The PDK used here is IHP SG13G2 with a modified .lib file: the timing, capacitance and power values were changed, while the .lef, .gds and wire RC files are unchanged. All results below are for the modified .lib, and differ from what the original PDK gives.

File: config.mk
export PLATFORM = ihp-sg13g2
export DESIGN_NAME = dmem_ldst_unit
export DESIGN_NICKNAME = d
export VERILOG_FILES = /design/src/rtl/dmem_ldst_unit.sv
export SDC_FILE = /design/constraint.sdc
export NUM_CORES = 1
export LEC_CHECK = 0
export BUFFER_PORTS_ARGS = -buffer_cell sg13g2_buf_4
export CAP_MARGIN = 20
export CORE_MARGIN = 20
export CORE_UTILIZATION = 50
export DETAILED_ROUTE_END_ITERATION = 8
export GPL_ROUTABILITY_DRIVEN = 0
export GPL_TIMING_DRIVEN = 0
export LIB_FILES = /design/modified/sg13g2_stdcell_typ_1p20V_25C.lib
export PLACE_DENSITY = 0.8
export SETUP_SLACK_MARGIN = 0.2
export SYNTH_ARGS = -nofsm -noshare
export SYNTH_HDL_FRONTEND = slang
export SYNTH_SLANG_ARGS = --single-unit
File: constraint.sdc
create_clock -name clk -period 1.7 [get_ports clk]
set_input_delay 0.34 -clock clk [delete_from_list [all_inputs] [get_ports clk]]
set_output_delay 0.34 -clock clk [all_outputs]
set_load 0.02 [all_outputs]
File: src/rtl/dmem_ldst_unit.sv
// Load/store initiator for a word-wide data memory with registered reads.
// Optional MISALIGN_TRAP_EN: misaligned halfword/word requests raise err_o.
module dmem_ldst_unit #(
    parameter int ADDR_W = 9,
    parameter int RD_LAT = 2
) (
    input  logic              clk,
    input  logic              rst_n,
    input  logic              req_valid_i,
    output logic              req_ready_o,
    input  logic              req_we_i,
    input  logic [1:0]        req_size_i,
    input  logic              req_sext_i,
    input  logic [ADDR_W+1:0] req_addr_i,
    input  logic [31:0]       req_wdata_i,
    output logic              rsp_valid_o,
    output logic [31:0]       rsp_data_o,
    output logic              err_o,
    output logic              mem_we_o,
    output logic [ADDR_W-1:0] mem_addr_o,
    output logic [31:0]       mem_din_o,
    input  logic [31:0]       mem_dout_i
);

    localparam int WAIT_N = RD_LAT - 1;

    typedef enum logic [2:0] {IDLE, WR, RD, W1, W2} state_e;

    state_e            state_q, state_d;
    logic [3:0]        wait_q, wait_d;
    logic              we_q, we_d;
    logic [1:0]        size_q, size_d;
    logic              sext_q, sext_d;
    logic [1:0]        lo_q, lo_d;
    logic [31:0]       wdata_q, wdata_d;
    logic              mem_we_q, mem_we_d;
    logic [ADDR_W-1:0] mem_addr_q, mem_addr_d;
    logic [31:0]       mem_din_q, mem_din_d;
    logic              rsp_valid_q, rsp_valid_d;
    logic [31:0]       rsp_data_q, rsp_data_d;
    logic              err_q, err_d;
    logic              accept;
    logic              misaligned;

    function automatic logic [31:0] lane_extract(
        input logic [31:0] w,
        input logic [1:0]  sz,
        input logic [1:0]  lo,
        input logic        sx
    );
        logic [7:0]  b;
        logic [15:0] h;
        logic [31:0] r;
        b = w[{lo, 3'b000} +: 8];
        h = lo[1] ? w[31:16] : w[15:0];
        unique case (1'b1)
            sz == 2'b00: r = {{24{sx & b[7]}}, b};
            sz == 2'b01: r = {{16{sx & h[15]}}, h};
            default:     r = w;
        endcase
        return r;
    endfunction

    function automatic logic [31:0] lane_merge(
        input logic [31:0] w,
        input logic [31:0] wd,
        input logic [1:0]  sz,
        input logic [1:0]  lo
    );
        logic [31:0] r;
        r = w;
        unique case (1'b1)
            sz == 2'b00: r[{lo, 3'b000} +: 8] = wd[7:0];
            sz == 2'b01: r[{lo[1], 4'b0000} +: 16] = wd[15:0];
            default:     r = wd;
        endcase
        return r;
    endfunction

`ifdef MISALIGN_TRAP_EN
    always_comb begin
        unique case (1'b1)
            req_size_i == 2'b00: misaligned = 1'b0;
            req_size_i == 2'b01: misaligned = req_addr_i[0];
            default:             misaligned = |req_addr_i[1:0];
        endcase
    end
`else
    assign misaligned = 1'b0;
`endif

    assign req_ready_o = (state_q == IDLE) & rst_n;
    assign accept      = req_valid_i & req_ready_o;

    always_comb begin
        state_d     = state_q;
        wait_d      = wait_q;
        we_d        = we_q;
        size_d      = size_q;
        sext_d      = sext_q;
        lo_d        = lo_q;
        wdata_d     = wdata_q;
        mem_we_d    = mem_we_q;
        mem_addr_d  = mem_addr_q;
        mem_din_d   = mem_din_q;
        rsp_valid_d = 1'b0;
        rsp_data_d  = rsp_data_q;
        err_d       = 1'b0;
        case (state_q)
            IDLE: begin
                if (accept) begin
                    we_d       = req_we_i;
                    size_d     = req_size_i;
                    sext_d     = req_sext_i;
                    lo_d       = req_addr_i[1:0];
                    wdata_d    = req_wdata_i;
                    mem_addr_d = req_addr_i[ADDR_W+1:2];
                    if (misaligned) begin
                        err_d    = 1'b1;
                        mem_we_d = 1'b0;
                        state_d  = WR;
                    end else if (req_we_i && req_size_i[1]) begin
                        mem_we_d  = 1'b1;
                        mem_din_d = req_wdata_i;
                        state_d   = WR;
                    end else begin
                        mem_we_d = 1'b0;
                        state_d  = RD;
                    end
                end
            end
            WR: begin
                mem_we_d = 1'b0;
                state_d  = IDLE;
            end
            RD: begin
                wait_d  = 4'(WAIT_N - 1);
                state_d = W1;
            end
            W1: begin
                // stay until the read word reaches the memory output register
                if (wait_q == 4'd0) begin
                    state_d = W2;
                end else begin
                    wait_d = wait_q - 4'd1;
                end
            end
            W2: begin
                if (we_q) begin
                    mem_din_d = lane_merge(mem_dout_i, wdata_q,
                                           size_q, lo_q);
                    mem_we_d  = 1'b1;
                    state_d   = WR;
                end else begin
                    rsp_valid_d = 1'b1;
                    rsp_data_d  = lane_extract(mem_dout_i, size_q,
                                               lo_q, sext_q);
                    state_d     = IDLE;
                end
            end
            default: state_d = IDLE;
        endcase
    end

    always_ff @(posedge clk or negedge rst_n) begin
        if (!rst_n) begin
            state_q     <= IDLE;
            wait_q      <= '0;
            we_q        <= 1'b0;
            size_q      <= '0;
            sext_q      <= 1'b0;
            lo_q        <= '0;
            wdata_q     <= '0;
            mem_we_q    <= 1'b0;
            mem_addr_q  <= '0;
            mem_din_q   <= '0;
            rsp_valid_q <= 1'b0;
            rsp_data_q  <= '0;
            err_q       <= 1'b0;
        end else begin
            state_q     <= state_d;
            wait_q      <= wait_d;
            we_q        <= we_d;
            size_q      <= size_d;
            sext_q      <= sext_d;
            lo_q        <= lo_d;
            wdata_q     <= wdata_d;
            mem_we_q    <= mem_we_d;
            mem_addr_q  <= mem_addr_d;
            mem_din_q   <= mem_din_d;
            rsp_valid_q <= rsp_valid_d;
            rsp_data_q  <= rsp_data_d;
            err_q       <= err_d;
        end
    end

    assign mem_we_o    = mem_we_q;
    assign mem_addr_o  = mem_addr_q;
    assign mem_din_o   = mem_din_q;
    assign rsp_valid_o = rsp_valid_q;
    assign rsp_data_o  = rsp_data_q;
    assign err_o       = err_q;

endmodule

File: ihp-sg13g2_excerpts/config.mk
# From ihp-sg13g2/config.mk (excerpt)
# The design's config.mk overrides what is set with ?=.
export DONT_USE_CELLS += \
sg13g2_lgcp_1 \
sg13g2_sighold \
sg13g2_slgcp_1 \
sg13g2_dfrbp_2
export MIN_ROUTING_LAYER    ?= Metal2
export MAX_ROUTING_LAYER    ?= Metal5
File: ihp-sg13g2_excerpts/tech.lef
# From ihp-sg13g2/lef/sg13g2_tech.lef (excerpt)
LAYER Metal2
  TYPE ROUTING ;
  DIRECTION VERTICAL ;
  PITCH 0.48 ;
  WIDTH 0.20 ;
END Metal2
LAYER Metal3
  TYPE ROUTING ;
  DIRECTION HORIZONTAL ;
  PITCH 0.42 ;
  WIDTH 0.20 ;
END Metal3
LAYER Metal4
  TYPE ROUTING ;
  DIRECTION VERTICAL ;
  PITCH 0.48 ;
  WIDTH 0.20 ;
END Metal4
LAYER Metal5
  TYPE ROUTING ;
  DIRECTION HORIZONTAL ;
  PITCH 0.42 ;
  WIDTH 0.20 ;
END Metal5
# From ihp-sg13g2/lef/sg13g2_stdcell.lef (excerpt)
SITE CoreSite
  CLASS CORE ;
  SIZE 0.48 BY 3.78 ;
END CoreSite
File: ihp-sg13g2_excerpts/setRC.tcl
# From ihp-sg13g2/setRC.tcl (excerpt)
# Resistance in kohm and capacitance in pF, per um of wire. Final timing uses extracted values instead.
set_layer_rc -layer Metal2 -resistance 2.53519E-03 -capacitance 1.69121E-04
set_layer_rc -layer Metal3 -resistance 1.54329E-03 -capacitance 1.82832E-04
set_layer_rc -layer Metal4 -resistance 6.31424E-04 -capacitance 1.66454E-04
set_layer_rc -layer Metal5 -resistance 6.84051E-04 -capacitance 8.57431E-05
set_wire_rc -signal -resistance 2.07259E-03 -capacitance 1.73072E-04
set_wire_rc -clock -resistance 2.48603E-03 -capacitance 1.44812E-04
File: ihp-sg13g2_excerpts/modified/cells.lib
/* modified .lib: these are not the original PDK's values */
/* Excerpt of the modified library that the flow read. It holds, for a selection of cell families,
   the type with the most instances after synthesis of run 1. Some cells of the worst setup path
   after synthesis of run 1 are included. Some of that path's arcs have their delay table, with only
   the index points near the path's slews and loads. Where several tables fit an arc's edges, the
   slowest sets its delay; tables that set no delay on this path are left out. The other tables are
   samples, cut to their first index points. Everything else is left out. */
/* /design/modified/sg13g2_stdcell_typ_1p20V_25C.lib (modified) */
library (sg13g2_stdcell_typ_1p20V_25C) {
  delay_model : table_lookup;
  capacitive_load_unit (1,pf);
  leakage_power_unit : "1pW";
  time_unit : "1ns";
  voltage_unit : "1V";
  nom_voltage : 1.2;
  power_lut_template (POWER_7x7ds1) {
    variable_1 : input_transition_time;
    variable_2 : total_output_net_capacitance;
  }
  lu_table_template (TIMING_DELAY_7x7ds1) {
    variable_1 : input_net_transition;
    variable_2 : total_output_net_capacitance;
  }
  power_lut_template (passive_POWER_7x1ds1) {
    variable_1 : input_transition_time;
  }
  cell (sg13g2_a21oi_2) {
    area : 14.5152;
    pin (Y) {
      direction : "output";
      function : "!((A1*A2)+B1)";
      max_capacitance : 0.6;
      timing () {
        related_pin : "A2";
        timing_sense : negative_unate;
        timing_type : combinational;
        cell_rise (TIMING_DELAY_7x7ds1) {
          index_1 ("0.0186, 0.0966, 0.174");
          index_2 ("0.001, 0.0468");
          values ( \
            "0.0504854, 0.183866", \
            "0.0777631, 0.216667", \
            "0.0935897, 0.244224" \
          );
        }
      }
    }
    pin (A1) {
      direction : "input";
      capacitance : 0.0072663;
    }
    pin (A2) {
      direction : "input";
      capacitance : 0.00760035;
    }
    pin (B1) {
      direction : "input";
      capacitance : 0.00705014;
    }
  }
  cell (sg13g2_a22oi_1) {
    area : 10.8486;
    cell_leakage_power : 68.0439;
    pin (Y) {
      direction : "output";
      function : "!((A1*A2)+(B1*B2))";
      max_capacitance : 0.3;
      internal_power () {
        related_pin : "B2";
        rise_power (POWER_7x7ds1) {
          index_1 ("0.0186, 0.0966, 0.174");
          index_2 ("0.001, 0.0234, 0.039");
          values ( \
            "0.00521139, 0.00570349, 0.00567974", \
            "0.0046781, 0.00524812, 0.00536979", \
            "0.00478364, 0.00520903, 0.00519184" \
          );
        }
      }
    }
    pin (A1) {
      direction : "input";
      capacitance : 0.00387951;
    }
    pin (A2) {
      direction : "input";
      capacitance : 0.00386961;
    }
    pin (B1) {
      direction : "input";
      capacitance : 0.00379734;
    }
    pin (B2) {
      direction : "input";
      capacitance : 0.00376924;
    }
  }
  cell (sg13g2_and2_1) {
    area : 9.072;
    cell_leakage_power : 116.969;
    pin (X) {
      direction : "output";
      function : "(A*B)";
      max_capacitance : 0.3;
      timing () {
        related_pin : "A";
        timing_sense : positive_unate;
        timing_type : combinational;
        cell_rise (TIMING_DELAY_7x7ds1) {
          index_1 ("0.0186, 0.0966");
          index_2 ("0.001, 0.0234");
          values ( \
            "0.0543639, 0.110767", \
            "0.0807595, 0.137961" \
          );
        }
      }
    }
    pin (A) {
      direction : "input";
      capacitance : 0.00246628;
    }
    pin (B) {
      direction : "input";
      capacitance : 0.00246004;
    }
  }
  cell (sg13g2_buf_2) {
    area : 9.072;
    cell_leakage_power : 168.837;
    pin (X) {
      direction : "output";
      function : "A";
      max_capacitance : 0.6;
    }
    pin (A) {
      direction : "input";
      capacitance : 0.00277642;
    }
  }
  cell (sg13g2_buf_8) {
    area : 23.5872;
    pin (X) {
      direction : "output";
      function : "A";
      max_capacitance : 2.4;
      timing () {
        related_pin : "A";
        timing_sense : positive_unate;
        timing_type : combinational;
        cell_fall (TIMING_DELAY_7x7ds1) {
          index_1 ("0.0186, 0.0966");
          index_2 ("0.001, 0.1872");
          values ( \
            "0.051063, 0.104153", \
            "0.0811604, 0.13523" \
          );
        }
      }
    }
    pin (A) {
      direction : "input";
      capacitance : 0.00907973;
    }
  }
  cell (sg13g2_dfrbpq_1) {
    area : 48.9888;
    cell_leakage_power : 342.046;
    pin (Q) {
      direction : "output";
      function : "IQ";
      max_capacitance : 0.3;
      timing () {
        related_pin : "CLK";
        timing_sense : non_unate;
        timing_type : rising_edge;
        cell_fall (TIMING_DELAY_7x7ds1) {
          index_1 ("0.0186, 0.0966");
          index_2 ("0.001, 0.0234, 0.039");
          values ( \
            "0.132685, 0.179841, 0.209609", \
            "0.165029, 0.212294, 0.242179" \
          );
        }
      }
    }
    pin (CLK) {
      direction : "input";
      capacitance : 0.00276968;
      internal_power () {
        rise_power (passive_POWER_7x1ds1) {
          index_1 ("0.0186, 0.0966");
          values ( \
            "0.0125934, 0.012153" \
          );
        }
      }
    }
    pin (D) {
      direction : "input";
      capacitance : 0.00141962;
    }
    pin (RESET_B) {
      direction : "input";
      capacitance : 0.00508666;
    }
    ff (IQ,IQN) {
      clear : "RESET_B'";
      clocked_on : "CLK";
      next_state : "D";
    }
  }
  cell (sg13g2_inv_1) {
    area : 5.4432;
    cell_leakage_power : 47.8824;
    pin (Y) {
      direction : "output";
      function : "!(A)";
      max_capacitance : 0.3;
      timing () {
        related_pin : "A";
        timing_sense : negative_unate;
        timing_type : combinational;
        cell_rise (TIMING_DELAY_7x7ds1) {
          index_1 ("0.0186, 0.0966, 0.174");
          index_2 ("0.001, 0.0234, 0.039");
          values ( \
            "0.0242663, 0.100178, 0.151202", \
            "0.0470034, 0.150307, 0.203364", \
            "0.058362, 0.190015, 0.24926" \
          );
        }
      }
    }
    pin (A) {
      direction : "input";
      capacitance : 0.0030395;
    }
  }
  cell (sg13g2_mux2_1) {
    area : 18.144;
    cell_leakage_power : 204.461;
    pin (X) {
      direction : "output";
      function : "(!S*A0)+(S*A1)";
      max_capacitance : 0.3;
      timing () {
        related_pin : "A0";
        timing_sense : positive_unate;
        timing_type : combinational;
        cell_fall (TIMING_DELAY_7x7ds1) {
          index_1 ("0.0186, 0.0966");
          index_2 ("0.001, 0.0234, 0.039");
          values ( \
            "0.093298, 0.164751, 0.200729", \
            "0.123632, 0.196132, 0.232289" \
          );
        }
      }
      timing () {
        related_pin : "A1";
        timing_sense : positive_unate;
        timing_type : combinational;
        cell_fall (TIMING_DELAY_7x7ds1) {
          index_1 ("0.0186, 0.0966");
          index_2 ("0.001, 0.0234");
          values ( \
            "0.0931138, 0.164897", \
            "0.123528, 0.19626" \
          );
        }
      }
      timing () {
        related_pin : "S";
        timing_sense : negative_unate;
        timing_type : combinational;
        when : "(A0 * !A1)";
        cell_fall (TIMING_DELAY_7x7ds1) {
          index_1 ("0.0966, 0.174, 0.3294, 0.6408");
          index_2 ("0.001, 0.0234, 0.039");
          values ( \
            "0.165112, 0.228477, 0.263276", \
            "0.185535, 0.248787, 0.283729", \
            "0.214831, 0.278172, 0.313019", \
            "0.25768, 0.321045, 0.355982" \
          );
        }
      }
      internal_power () {
        related_pin : "S";
        rise_power (POWER_7x7ds1) {
          index_1 ("0.0186, 0.0966");
          index_2 ("0.001, 0.0234, 0.039");
          values ( \
            "0.0118906, 0.0123892, 0.0124252", \
            "0.0117709, 0.0122442, 0.0123207" \
          );
        }
      }
    }
    pin (A0) {
      direction : "input";
      capacitance : 0.00311422;
    }
    pin (A1) {
      direction : "input";
      capacitance : 0.00323076;
    }
    pin (S) {
      direction : "input";
      capacitance : 0.00565635;
    }
  }
  cell (sg13g2_nand2_1) {
    area : 7.2576;
    cell_leakage_power : 39.8103;
    pin (Y) {
      direction : "output";
      function : "!(A*B)";
      max_capacitance : 0.3;
    }
    pin (A) {
      direction : "input";
      capacitance : 0.00294365;
    }
    pin (B) {
      direction : "input";
      capacitance : 0.00303768;
    }
  }
  cell (sg13g2_nand2b_2) {
    area : 14.5152;
    pin (Y) {
      direction : "output";
      function : "!(!A_N*B)";
      max_capacitance : 0.6;
      timing () {
        related_pin : "A_N";
        timing_sense : positive_unate;
        timing_type : combinational;
        cell_fall (TIMING_DELAY_7x7ds1) {
          index_1 ("0.0186, 0.0966");
          index_2 ("0.001, 0.0468, 0.078");
          values ( \
            "0.0707394, 0.158116, 0.214178", \
            "0.102805, 0.19037, 0.246505" \
          );
        }
      }
    }
    pin (A_N) {
      direction : "input";
      capacitance : 0.00224367;
    }
    pin (B) {
      direction : "input";
      capacitance : 0.00572797;
    }
  }
  cell (sg13g2_nor2b_1) {
    area : 9.072;
    cell_leakage_power : 62.5238;
    pin (Y) {
      direction : "output";
      function : "!(A+!B_N)";
      max_capacitance : 0.3;
      timing () {
        related_pin : "A";
        timing_sense : negative_unate;
        timing_type : combinational;
        cell_rise (TIMING_DELAY_7x7ds1) {
          index_1 ("0.0186, 0.0966");
          index_2 ("0.001, 0.0234, 0.039");
          values ( \
            "0.0328495, 0.156322, 0.240178", \
            "0.0541763, 0.189125, 0.273088" \
          );
        }
      }
    }
    pin (A) {
      direction : "input";
      capacitance : 0.00339124;
    }
    pin (B_N) {
      direction : "input";
      capacitance : 0.00262848;
    }
  }
  cell (sg13g2_o21ai_1) {
    area : 9.072;
    cell_leakage_power : 75.984;
    pin (Y) {
      direction : "output";
      function : "!((A1+A2)*B1)";
      max_capacitance : 0.3;
      timing () {
        related_pin : "A1";
        timing_sense : negative_unate;
        timing_type : combinational;
        cell_rise (TIMING_DELAY_7x7ds1) {
          index_1 ("0.0186, 0.0966");
          index_2 ("0.001, 0.0234, 0.039");
          values ( \
            "0.0621626, 0.207973, 0.307815", \
            "0.0886739, 0.23811, 0.338215" \
          );
        }
      }
    }
    pin (A1) {
      direction : "input";
      capacitance : 0.003911;
    }
    pin (A2) {
      direction : "input";
      capacitance : 0.0038751;
    }
    pin (B1) {
      direction : "input";
      capacitance : 0.00372317;
    }
  }
  cell (sg13g2_or2_1) {
    area : 9.072;
    cell_leakage_power : 86.1713;
    pin (X) {
      direction : "output";
      function : "(A+B)";
      max_capacitance : 0.3;
      timing () {
        related_pin : "A";
        timing_sense : positive_unate;
        timing_type : combinational;
        cell_rise (TIMING_DELAY_7x7ds1) {
          index_1 ("0.0186, 0.0966, 0.174");
          index_2 ("0.001, 0.0234");
          values ( \
            "0.0597487, 0.129681", \
            "0.0991422, 0.16963", \
            "0.124547, 0.195956" \
          );
        }
      }
    }
    pin (A) {
      direction : "input";
      capacitance : 0.00264156;
    }
    pin (B) {
      direction : "input";
      capacitance : 0.00245792;
    }
  }
  cell (sg13g2_tielo) {
    area : 7.2576;
    cell_leakage_power : 26.6101;
    pin (L_LO) {
      direction : "output";
      function : "0";
    }
  }
}
(results with the modified .lib)
### Word level (Yosys, flattened, before mapping)

Cells that the tools add are included.

| storage, ports and cells | value |
|---|---|
| register bits | 120 |

| cells by class | value |
|---|---|
| add/subtract/negate cells | 3 |
| equality and inequality tests | 10 |
| shift-type cells | 5 |
| muxes and demuxes | 22 |
| bitwise logic cells | 5 |
| reduce and logical (&&, ||, !) cells | 13 |

Operator list:

| kind | count |
|---|---|
| $pmux 32 s2 | 3 |
| $mux 32 | 3 |
| $bwmux 32 | 2 |
| $shift 16x7->32 const A | 1 |
| $shift 8x7->32 const A | 1 |
| $shiftx 16x7->32 | 1 |
| $shiftx 32x6->8 | 1 |
| $shiftx 8x7->32 | 1 |
| $mux 16 | 1 |
| $neg 5->7 | 2 |
| $pmux 3 s4 | 1 |
| $ne 2x2->1 const B | 4 |
| $pmux 4 s2 | 1 |
| $reduce_and 2->1 | 4 |
| $eq 3x2->1 const B | 2 |
| $mux 1 | 6 |
| $mux 3 | 2 |
| $and 1x1->1 | 4 |
| $logic_not 4->1 | 1 |
| $mux 4 | 1 |
| $reduce_and 4->1 | 1 |
| $reduce_bool 2->1 | 2 |
| $sub 4x1->4 const B | 1 |
| $eq 3x1->1 const B | 1 |
| 11 further kinds | 11 |

### Logic depth before layout (Yosys ltp)

Gate-level depths: netlist of run 1.

| logic depth | value |
|---|---|
| word-level depth | 6 |
| depth in mapped cells | 9 |
| mapped depth without buffers | 5 |

### Worst setup path before layout of run 1

No wires, ideal clock.

| path | value |
|---|---|
| path kind | flip-flop to flip-flop |
| from | register size_q[0] |
| to | register mem_din_q[0] (netlist: mem_din_o[0]) |
| library setup time | 105 ps |
| arrival | 951 ps |
| data required time | 1595 ps |
| setup slack | 644 ps |
| cell stages (with the launch flop) | 8 |
| buffers on the path | 2 |
| period minus slack after synthesis | 1056 ps |
| path through | dfrbpq_1 buf_8 nand2b_2 buf_8 a21oi_2 mux2_1 mux2_1 mux2_1 |

| between the ends | value |
|---|---|
| cells in the longest elaborated chain, start to end | 4 |
| elaborated cells between the ends (all ways) | 5 |

Ends and longest elaborated chain:

| element | RTL line | RTL |
|---|---|---|
| start, declared | 32 | `logic [1:0] size_q, size_d;` |
| start signal, assigned | 184 | `size_q <= size_d;` |
| $eq 2x1->1 / $logic_not 2->1 (equally long branches) | 74, 73 |  |
| $pmux 32 s2 (*) | 72 | `unique case (1'b1)` |
| $mux 32 (*) | 149 | `if (we_q) begin` |
| $pmux 32 s2 (*) | 109 | `case (state_q)` |
| end signal, assigned | 190 | `mem_din_q <= mem_din_d;` |
| end, declared | 38 | `logic [31:0] mem_din_q, mem_din_d;` |

Mark *: on every way between the ends. The rest lies on a longest branch, timed or not. The select of a mux whose other input is x is not followed.
A chain may end at the register's enable or synchronous reset.

### Worst setup path after layout of run 1

| path | value |
|---|---|
| from | register state_q[1] |
| to | register mem_din_q[11] (netlist: mem_din_o[11]) |

| between the ends | value |
|---|---|
| cells in the longest elaborated chain, start to end | 5 |
| elaborated cells between the ends (all ways) | 10 |

Ends and longest elaborated chain:

| element | RTL line | RTL |
|---|---|---|
| start, declared | 29 | `state_e state_q, state_d;` |
| start signal, assigned | 181 | `state_q <= state_d;` |
| $logic_not 3->1 | 92, 109 |  |
| $and 1x1->1 | 92 | `assign req_ready_o = (state_q == IDLE) & rst_n;` |
| $and 1x1->1 | 93 | `assign accept = req_valid_i & req_ready_o;` |
| $ne 2x2->1 (no source line) | n/a |  |
| $reduce_and 4->1 (no source line) | n/a |  |

Parallel ways exist; a longest one is shown, timed or not.

### Use of the excerpt's cells after synthesis of run 1

Cells by type:

| cell | count | area (sq um) |
|---|---|---|
| dfrbpq_1 | 120 | 5878.7 |
| a22oi_1 | 79 | 857.0 |
| inv_1 | 76 | 413.7 |
| mux2_1 | 75 | 1360.8 |
| nand2_1 | 43 | 312.1 |
| o21ai_1 | 34 | 308.4 |
| buf_2 | 18 | 163.3 |
| nor2b_1 | 12 | 108.9 |
| or2_1 | 10 | 90.7 |
| buf_8 | 6 | 141.5 |
| and2_1 | 5 | 45.4 |
| a21oi_2 | 4 | 58.1 |
| nand2b_2 | 1 | 14.5 |
| tielo | 1 | 7.3 |
| other types (17) | 138 | 1547.7 |
| total | 622 | 11308.0 |

### Slew, load and delay along the worst setup path after synthesis of run 1

No wires, ideal clock.

| launch | value |
|---|---|
| path kind | flip-flop to flip-flop |
| launch clock arrival | 0.0000 ns |

Arcs:

| cell | arc | edges | input transition (ns) | load capacitance (pF) | arc delay (ns) | arrival at the output (ns) |
|---|---|---|---|---|---|---|
| dfrbpq_1 | CLK to Q | rise to fall | 0.0000 | 0.0089 | 0.1416 | 0.1416 |
| buf_8 | A to X | fall to fall | 0.0320 | 0.0173 | 0.0609 | 0.2026 |
| nand2b_2 | A_N to Y | fall to fall | 0.0183 | 0.0089 | 0.0857 | 0.2883 |
| buf_8 | A to X | fall to fall | 0.0356 | 0.0531 | 0.0726 | 0.3608 |
| a21oi_2 | A2 to Y | fall to rise | 0.0289 | 0.0457 | 0.1849 | 0.5457 |
| mux2_1 | S to X | rise to fall | 0.2101 | 0.0032 | 0.1985 | 0.7442 |
| mux2_1 | A1 to X | fall to fall | 0.0348 | 0.0031 | 0.1061 | 0.8503 |
| mux2_1 | A0 to X | fall to fall | 0.0343 | 0.0014 | 0.1008 | 0.9511 |

| end of the path | value |
|---|---|
| arrival | 0.9511 ns |
| data required time | 1.5954 ns |
| setup slack | 0.6444 ns |

(results with the modified .lib)
==> reports/metrics.csv, run 1 <==
metric,value,unit
maxCapViolCount,0,
setup_ws,245.4,ps
htreeDepth,5,
cpMaxStageDelayCell,a221oi_1,
grt_overflow,0,
yosysSeqAreaShare,0.5199,
cts_tree,built,
power.share.clock,0.242,
start_util,0.5107,
tap_cells,0,
period_minus_slack,1455,ps
wirelength,32000,um
place_ws,-241.8,ps
grt_max_degree,17,
syn_nets,704,
cts_buffers,49,
power.internal,0.01211,W
area_delta_synth_final,37.87,%
regArea,5879,um^2
io_buffers,157,
worst_pin_slew,302.5,ps
hold_end,rsp_data_o[20],
path_class,register to register,
multi_input_area,4387,um^2
worstHoldStart,mem_dout_i[20],
power_frac_seq,0.426,
finalSetupViolations,0,
power_density,1059,nW/um^2
hold_path.class,primary input to register,
drtAntennaViolNets,0,
routed-via-count,6130,
drtIter0Drc,519,
design.core.area,22150,um^2
cp-end-kind,register,
floorplan.io_pins,159,
wl_metal2,15270,um
placed_area,14030,um^2
antenna_found_initial,0,
relSlewSlack,0.8793,
power,0.01651,W
r2r_start,state_q[1],
ir_drop,19.02,mV
finalCritPeriodShare,0.8557,
via_per_inst,6.842,
grt_pass1_vias,6135,
fmax,0.6875,GHz
setup_tns,0,ps
n_fill_cell,988,
drc,0,
p_switching,0.004399,W
wl_metal3,14620,um
final_common_cell,buf_4,
dp_hpwl,25250,um
min_path_cells,3,
die-width,190.4,um
fp-row-count,39,
crit_path_start_kind,register,
path_common_cell,buf_1,
grt_usage,0.1166,
r2r_slack,250,ps
yosys_register_bits,120,
cp_max_fo,8,
maxSlewViolCount,0,
cts.clk_slew.worst_paths,20,ps
status,"finished, violations left",
fp.dieArea,36250,um^2
drive_above_1_share,0.2924,
avgSynthCellArea,18.18,um^2
yosysWarningCount,1,
drv_fanout,1,
p_sw_frac,0.2665,
syn_inst,622,
finalInstanceArea,15590,um^2
violations,fanout limit,
slowest_delay,270,ps
cts_resized,5,
route.metal4.wl,2070,um
cts_setup_buffers,0,
most-common-layout-cells,"buf_4, dfrbpq_1, inv_1",
rsz0062_at_grt,no,
cts-root-buf,buf_8,
cts_num_sinks,120,
clockBufferDepth,3,
combPwrFrac,0.331,
layout.nets,972,
worst_r2r_path_depth,10,
finalHoldViolations,0,
cp.arrival,1640,ps
cp_cell_sequence,"buf_4, buf_1, nor2_2, nand2_1, buf_2, buf_1, buf_2, buf_1, a221oi_1, a21o_1",
firstDrtPassIters,5,
clock_skew,9.566,ps
wl_per_cell,35.72,um
cts_hold_buf,0,
clk_latency,290,ps
grt_pass1_wl,46990,um
synth_area,11310,um^2
diodes,0,
rr_endpoint,mem_din_o[11],
die_h,190.4,um
synth.distinct_cells,31,
p_leak,336.3,nW
cp.required,1880,ps
==> cell usage after synthesis <==
cell      count  share of area
tielo         1        0.00064
nor4_1        1        0.00096
nor2_2        1        0.00096
inv_2         1        0.00064
nand3_1       6         0.0048
a21oi_1      32          0.026
nor3_2        2         0.0029
a221oi_1     31          0.040
nand2b_2      1         0.0013
buf_4        13          0.017
and4_1        1         0.0013
and2_1        5         0.0040
a21oi_2       4         0.0051
buf_2        18          0.014
or2_1        10         0.0080
nor2_1        6         0.0039
nand2_1      43          0.028
o21ai_1      34          0.027
and3_1        1         0.0011
a21o_1       18          0.020
buf_8         6          0.013
inv_1        76          0.037
nor3_1        3         0.0024
nor2b_1      12         0.0096
buf_1        17          0.011
nor2b_2       1         0.0011
dfrbpq_1    120           0.52
nand3b_1      1         0.0011
mux2_1       75           0.12
a22oi_1      79          0.076
nand2b_1      3         0.0024
==> cell type report <==
type,instances,area share
plain buffers,54,0.03956
clock buffers,49,0.09645
clock inverters,8,0.002792
inverters,77,0.02699
multi-input cells,370,0.2813
flip-flops and latches,120,0.3770
tie cells,1,0.0004654
repair buffers,217,0.1755
==> worst max-delay path, delay by kind of cell, from the launching register on <==
kind | cells | cell delay, ps
AO/OA/AOI/OAI | 2 | 400
buffers and inverters | 6 | 650
flip-flops | 1 | 140
AND/OR/NAND/NOR | 2 | 170
==> cell families (layout without fill, tap and decap cells) <==
family          count (synthesis)  in the layout  share of synthesized area
compound gates                198            198                     0.1939
buf+inv                       131            405                    0.09178
flops                         120            120                     0.5199
mux                            75             75                     0.1203
other cells                     1              1                  0.0006418
simple gates                   97             97                    0.07349
==> power by group through the flow <==
stage	clock, W	combinational [W]	sequential (W)
final	0.00400	0.00547	0.00704
after global routing	0.00416	0.00577	0.00713
after CTS	0.00400	0.00543	0.00704
after detailed placement	0	0.00538	0.00705
after global placement	0	0.00509	0.00700
after floorplan	0	0.00294	0.00729
==> worst max-delay path by stage <==
stage | start | slack [ps] | to | cells past startpoint
2_1_floorplan | size_q[0] | 640 | mem_din_o[0] | 7
3_3_place_gp | rst_n | -90 | mem_din_o[25] | 7
3_5_place_dp | rst_n | -240 | mem_din_o[18] | 12
4_1_cts | rst_n | 210 | mem_din_o[13] | 12
5_1_grt | state_q[1] | 220 | mem_din_o[25] | 10
6_report | state_q[1] | 250 | mem_din_o[11] | 10
==> through the flow <==
| step | hold slack [ps] | util | cells |
|---|---|---|---|
| 3_3_place_gp | 239.1 | 0.6136 | 779 |
| 3_5_place_dp | 245.1 | 0.6332 | 839 |
| 6_report | 214.5 | 0.7041 | 896 |
| 4_1_cts | 192.8 | 0.7035 | 896 |
| 5_1_grt | 197.9 | 0.7041 | 896 |
| 2_1_floorplan | 229.2 | - | 622 |
==> sequential cells by signal (all words and copies together), names as in the netlist <==
register / flops
mem_din_o: 32
rsp_data_o: 32
wdata_q: 32
mem_addr_o: 9
wait_q: 4
state_q: 3
lo_q: 2
size_q: 2
mem_we_o: 1
rsp_valid_o: 1
sext_q: 1
we_q: 1
==> routing by layer <==
metal / track usage / share of wire
Metal2: 0.2847 / 0.48
Metal3: 0.1885 / 0.46
Metal4: 0.004453 / 0.065
Metal5: 0 / 0.0014
(Power assumes the default switching activity.)
==> run 2: changes to the inputs <==
- CORE_ASPECT_RATIO: not set -> 0.75
(results with the modified .lib)
==> reports/metrics.csv, run 2 (synthesized netlist as in run 1, its figures left out) <==
metric,value,unit,change
die_h,170.3,um,-11%
ir_drop,23.39,mV,+23%
drc,0,,unchanged
cts_buffers,49,,unchanged
htreeDepth,5,,unchanged
cts.clk_slew.worst_paths,20,ps,about the same
cp-end-kind,register,,
critPathTopFamily,buffers and inverters,,
cts_tree,built,,
grt_pass1_vias,6168,,+0.54%
worst_pin_slew,316.0,ps,+13.49 ps
wl_per_cell,36.78,um,+3.0%
diodes,0,,unchanged
clk_latency,300,ps,about the same
die-width,213.7,um,+12%
post-route-util,0.7232,,+0.01914
dp_cells,841,,+0.24%
drtIter0Drc,518,,-0.19%
fp-row-count,33,,-15%
tap_cells,0,,unchanged
worst_r2r_path_depth,8,,-2
finalSetupViolations,0,,unchanged
maxSlewViolCount,0,,unchanged
design.core.area,21610,um^2,-2.4%
wl_metal3,15640,um,+7.0%
via_per_inst,6.813,,-0.42%
drtAntennaViolNets,0,,unchanged
cts_num_sinks,120,,unchanged
finalCritPeriodShare,0.8452,,-0.01041
io_buffers,157,,unchanged
firstDrtPassIters,4,,-1
crit_path_start_kind,register,,
worst-path-buf-inv,4,,-2
final_common_cell,buf_4,,
fp.dieArea,36380,um^2,+0.35%
rsz0062_at_grt,no,,
routed-via-count,6118,,-0.20%
worst-path-stages,8,,-2
floorplan.io_pins,159,,unchanged
cpMaxStageDelayCell,mux2_1,,
setup_tns,0,ps,unchanged
grt_usage,0.1213,,+0.004777
cp_cell_sequence,"buf_8, buf_1, mux2_1, mux2_1, a21oi_2, buf_8, buf_1, a22oi_1",,
p_leak,323.5,nW,-3.8%
grt_pass1_wl,48280,um,+2.8%
dp_hpwl,25780,um,+2.1%
cp_max_fo,8,,unchanged
relSlewSlack,0.8740,,-0.005380
wirelength,33030,um,+3.2%
n_fill_cell,911,,-7.8%
clock_skew,5.393,ps,-4.173 ps
cts-root-buf,buf_8,,
antenna_found_initial,0,,unchanged
cp.required,1880,ps,about the same
drive_above_1_share,0.2929,,+0.0004623
clockBufferDepth,3,,unchanged
violations,fanout limit,,
fmax,0.6959,GHz,+1.2%
grt_overflow,0,,unchanged
start_util,0.5233,,+0.01260
min_path_cells,3,,unchanged
status,"finished, violations left",,
wl_metal2,15060,um,-1.4%
power_density,1060,nW/um^2,about the same
cp.arrival,1610,ps,-30 ps
area_delta_synth_final,38.21,%,
period_minus_slack,1437,ps,-17.70 ps
most-common-layout-cells,"buf_4, dfrbpq_1, inv_1",,
power,0.01656,W,+0.33%
slowest_delay,210,ps,-60 ps
hold_path.class,primary input to register,,
layout.cells.non_filler,898,,+0.22%
grt_max_degree,17,,unchanged
whs,216.8,ps,+2.238 ps
drv_fanout,1,,unchanged
finalHoldViolations,0,,unchanged
cts_setup_buffers,0,,unchanged
route.metal4.wl,2113,um,+2.1%
layout.nets,974,,+0.21%
maxCapViolCount,0,,unchanged
path_class,register to register,,
## run 2: cell count changes in the layout (fill, tap and decap cells not counted)
cell / before / now
buf_4: 171 / 175
buf_2: 26 / 23
buf_1: 68 / 69
## run 2: worst paths after layout
path                                 from              to  slack, ps
min in group asynchronous           rst_n    mem_din_o[3]        480
max reg2reg                       lo_q[1]  rsp_data_o[31]        260
max                               lo_q[1]  rsp_data_o[31]        260
min reg2reg                   wdata_q[29]     wdata_q[29]        250
min                        mem_dout_i[20]  rsp_data_o[20]        220
max in group asynchronous           rst_n  rsp_data_o[22]        750
## run 2: through the flow
| step | setup WS (ps) | area (um^2) |
|---|---|---|
| after CTS | 218.3 | 15610 |
| after detailed placement | -158.1 | 14040 |
| final | 263.1 | 15630 |
| after global routing | 217.3 | 15630 |
| after global placement | -58.70 | 13590 |
| after floorplan | 644.4 | 11310 |
## run 2: layout make-up
class                   instances  area, um^2  area share
plain buffers                  54       616.9     0.03946
clock buffers                  49        1504     0.09622
clock inverters                 8       43.55    0.002786
inverters                      77       420.9     0.02693
multi-input cells             370        4387      0.2806
flip-flops and latches        120        5879      0.3760
tie cells                       1       7.258   0.0004643
repair buffers                219        2774      0.1775
## run 2: what timing repair did
action / in CTS / in global routing
pin swaps: 1 / 1
hold endpoints to repair: 0 / 0
resized for setup: 9 / 6
endpoints found under the setup margin: 38 / 22
hold buffers: 0 / 0
## run 2: where the power goes
| part | switching [W] | internal (W) | total (W) |
|---|---|---|---|
| registers | 0.000650 | 0.00639 | 0.00704 |
| logic | 0.00262 | 0.00288 | 0.00551 |
| clock network | 0.00116 | 0.00285 | 0.00402 |
## run 2: per-layer routing
layer   share of wire  vias up  global-route usage
Metal1              -     2860                   -
Metal2           0.46     2876              0.2842
Metal3           0.47      364              0.2058
Metal4          0.064       18            0.002720
Metal5         0.0064        -            0.001347
## run 2: worst min-delay path, stage by stage
cell and delay (ps):
buf_4 60, nand2_1 30, a22oi_1 40
==> run 3: changes to the inputs <==
- ABC_AREA: not set -> 1
- PLACE_DENSITY: 0.8 -> 0.79
- clock period: 1.7 -> 1.5 ns (I/O delays scaled with it)
(results with the modified .lib)
==> reports/metrics.csv, run 3 <==
metric,value,unit,change
status,"finished, violations left",,
violations,fanout limit,,
r2r_slack,250,ps,about the same
final_common_cell,nand2_1,,
hold_path.class,primary input to register,,
dp_cells,1128,,+34%
yosysSeqAreaShare,0.4782,,-0.04164
cts_tree,built,,
clock_skew,15.81,ps,+10.42 ps
crit_path_start_kind,primary input,,
grt_max_degree,17,,unchanged
post-route-util,0.7033,,-0.01990
cpMaxStageDelayCell,o21ai_1,,
grt_overflow,0,,unchanged
cp.required,1690,ps,-190 ps
maxCapViolCount,0,,unchanged
synth_most_common_cell,nand2_1,,
worstHoldStart,req_sext_i,,
maxSlewViolCount,0,,unchanged
cts-root-buf,buf_8,,
cp-end-kind,register,,
cts_num_sinks,120,,unchanged
synth_ff_type,dfrbpq_1,,
fmax,0.7941,GHz,
avgSynthCellArea,13.55,um^2,-25%
diodes,0,,unchanged
clockBufferDepth,3,,unchanged
drtIter0Drc,375,,-28%
cts_hold_buf,0,,unchanged
synth_area,12290,um^2,+8.7%
fp-row-count,35,,+6.1%
p_leak,343.3,nW,+6.1%
cts.clk_slew.worst_paths,20,ps,about the same
synth.distinct_cells,27,,-13%
power_density,1060,nW/um^2,about the same
cp_max_fo,8,,unchanged
fp.dieArea,38860,um^2,+6.8%
routed-via-count,6955,,+14%
die_h,175.8,um,+3.3%
most-common-layout-cells,"nand2_1, buf_4, dfrbpq_1",,
relSlewSlack,0.9041,,+0.03019
hold_end,sext_q,,
grt_pass1_vias,7126,,+16%
antenna_found_initial,0,,unchanged
io_buffers,157,,unchanged
floorplan.io_pins,159,,unchanged
wirelength,34100,um,+3.3%
clk_latency,300,ps,about the same
die-width,221.1,um,+3.5%
finalSetupViolations,0,,unchanged
path_class,primary input to register,,
worst_pin_slew,240.3,ps,-75.69 ps
synth_top_area_cell,dfrbpq_1,,
min_path_cells,2,,-1
finalHoldViolations,0,,unchanged
synth_area_leaders,"dfrbpq_1, nand2_1, inv_1",,
yosys_register_bits,120,,unchanged
cp.arrival,1450,ps,-160 ps
slowest_delay,160,ps,-50 ps
rr_endpoint,rsp_data_o[0],,
firstDrtPassIters,5,,+1
design.core.area,23880,um^2,+10%
area_delta_synth_final,36.62,%,
r2r_start,lo_q[1],,
drive_above_1_share,0.2341,,-0.05876
syn_inst,907,,+46%
start_util,0.5148,,-0.008476
cts_buffers,49,,unchanged
drc,0,,unchanged
syn_nets,989,,+40%
cp_cell_sequence,"buf_4, buf_4, buf_4, buf_4, buf_8, inv_1, o21ai_1, nand3_1, buf_8, inv_8, buf_8, buf_2, nand3b_1, nand2_1",,
setup_ws,240.7,ps,-22.39 ps
via_per_inst,5.815,,-15%
yosysTopAreaCellShare,0.4782,,-0.04164
tap_cells,0,,unchanged
htreeDepth,5,,unchanged
layout.nets,1272,,+31%
grt_pass1_wl,50870,um,+5.4%
period_minus_slack,1259,ps,
finalCritPeriodShare,0.8395,,
drtAntennaViolNets,0,,unchanged
worst_r2r_path_depth,12,,+4
layout.cells.non_filler,1196,,+33%
synth_common_cells,"nand2_1, dfrbpq_1, inv_1",,
wl_per_cell,28.51,um,-22%
drv_fanout,1,,unchanged
rsz0062_at_grt,yes,,
dp_hpwl,27270,um,+5.7%
place_ws,-462.5,ps,-304.4 ps
yosysWarningCount,1,,unchanged
ir_drop,20.84,mV,-11%
grt_usage,0.1167,,-0.004684
path_common_cell,buf_4,,
## run 3: cell types whose count changed after synthesis, sizes merged, moves of 10 or more
cell,delta
mux2,-64
a22oi,-79
a221oi,-31
nand4,+10
nand3,+44
nor2,+43
a21oi,+16
or2,-10
inv,+22
a21o,-17
nand2b,+28
nand3b,+20
nand2,+294
## run 3: critical path: cells and delay by family
kind,cells,cell delay [ps]
buffers and inverters,10,700
and+or+nand+nor,3,270
AOI/OAI and AO/OA,1,160
## run 3: report_power, final
part	total, W	switching, W	internal (W)
registers	0.00776	0.000570	0.00719
logic	0.00551	0.00297	0.00254
clock network	0.00453	0.00130	0.00323
total	0.0178	0.00484	0.0130
## run 3: cells by family (layout without fill, tap and decap cells)
logic type | after synthesis | after routing | share of synthesized area
and+or+nand+nor | 533 | 533 | 0.3457
other | 1 | 1 | 0.0005904
buffers and inverters | 148 | 437 | 0.08915
DFF | 120 | 120 | 0.4782
AOI/OAI and AO/OA | 94 | 94 | 0.07011
muxes | 11 | 11 | 0.01624
## run 3: worst max-delay path by stage
stage	start	end
6_report	rst_n	mem_din_o[23]
5_1_grt	state_q[0]	rsp_data_o[25]
4_1_cts	rst_n	mem_din_o[15]
3_5_place_dp	rst_n	mem_din_o[15]
3_3_place_gp	rst_n	mem_din_o[14]
2_1_floorplan	state_q[0]	mem_din_o[12]
## run 3: metrics by stage
step / area (um^2) / power, W / hold WS (ps) / TNS [ps]
after floorplan: 12290 / 0.01069 / 231.2 / 0
after global placement: 14570 / 0.01283 / 241.5 / -13040
after detailed placement: 15040 / 0.01308 / 242.3 / -25400
after CTS: 16670 / 0.01771 / 161.3 / 0
after global routing: 16790 / 0.01854 / 131.3 / 0
final: 16790 / 0.01780 / 176.5 / 0
## run 3: per-layer routing
layer | vias to the layer above | global-route usage | wire length, um
Metal1 | 3505 | - | -
Metal2 | 3191 | 0.2694 | 16440
Metal3 | 257 | 0.2011 | 16020
Metal4 | 2 | 0.003300 | 1599
Metal5 | - | 0 | 46
## run 3: cell type report
class,instances,area (um^2)
fill,1134,7083
sequential,120,5879
multi-input combinational,638,5333
timing repair buffer,232,2916
clock buffer,49,1504
inverter,99,587.9
buffer,49,524.4
clock inverter,8,43.55
tie,1,7.258
## run 3: repair_timing
item	4_1_cts	5_1_grt
pin swaps	3	4
endpoints found under the setup margin	102	87
resized for setup	18	22
setup buffers	6	5
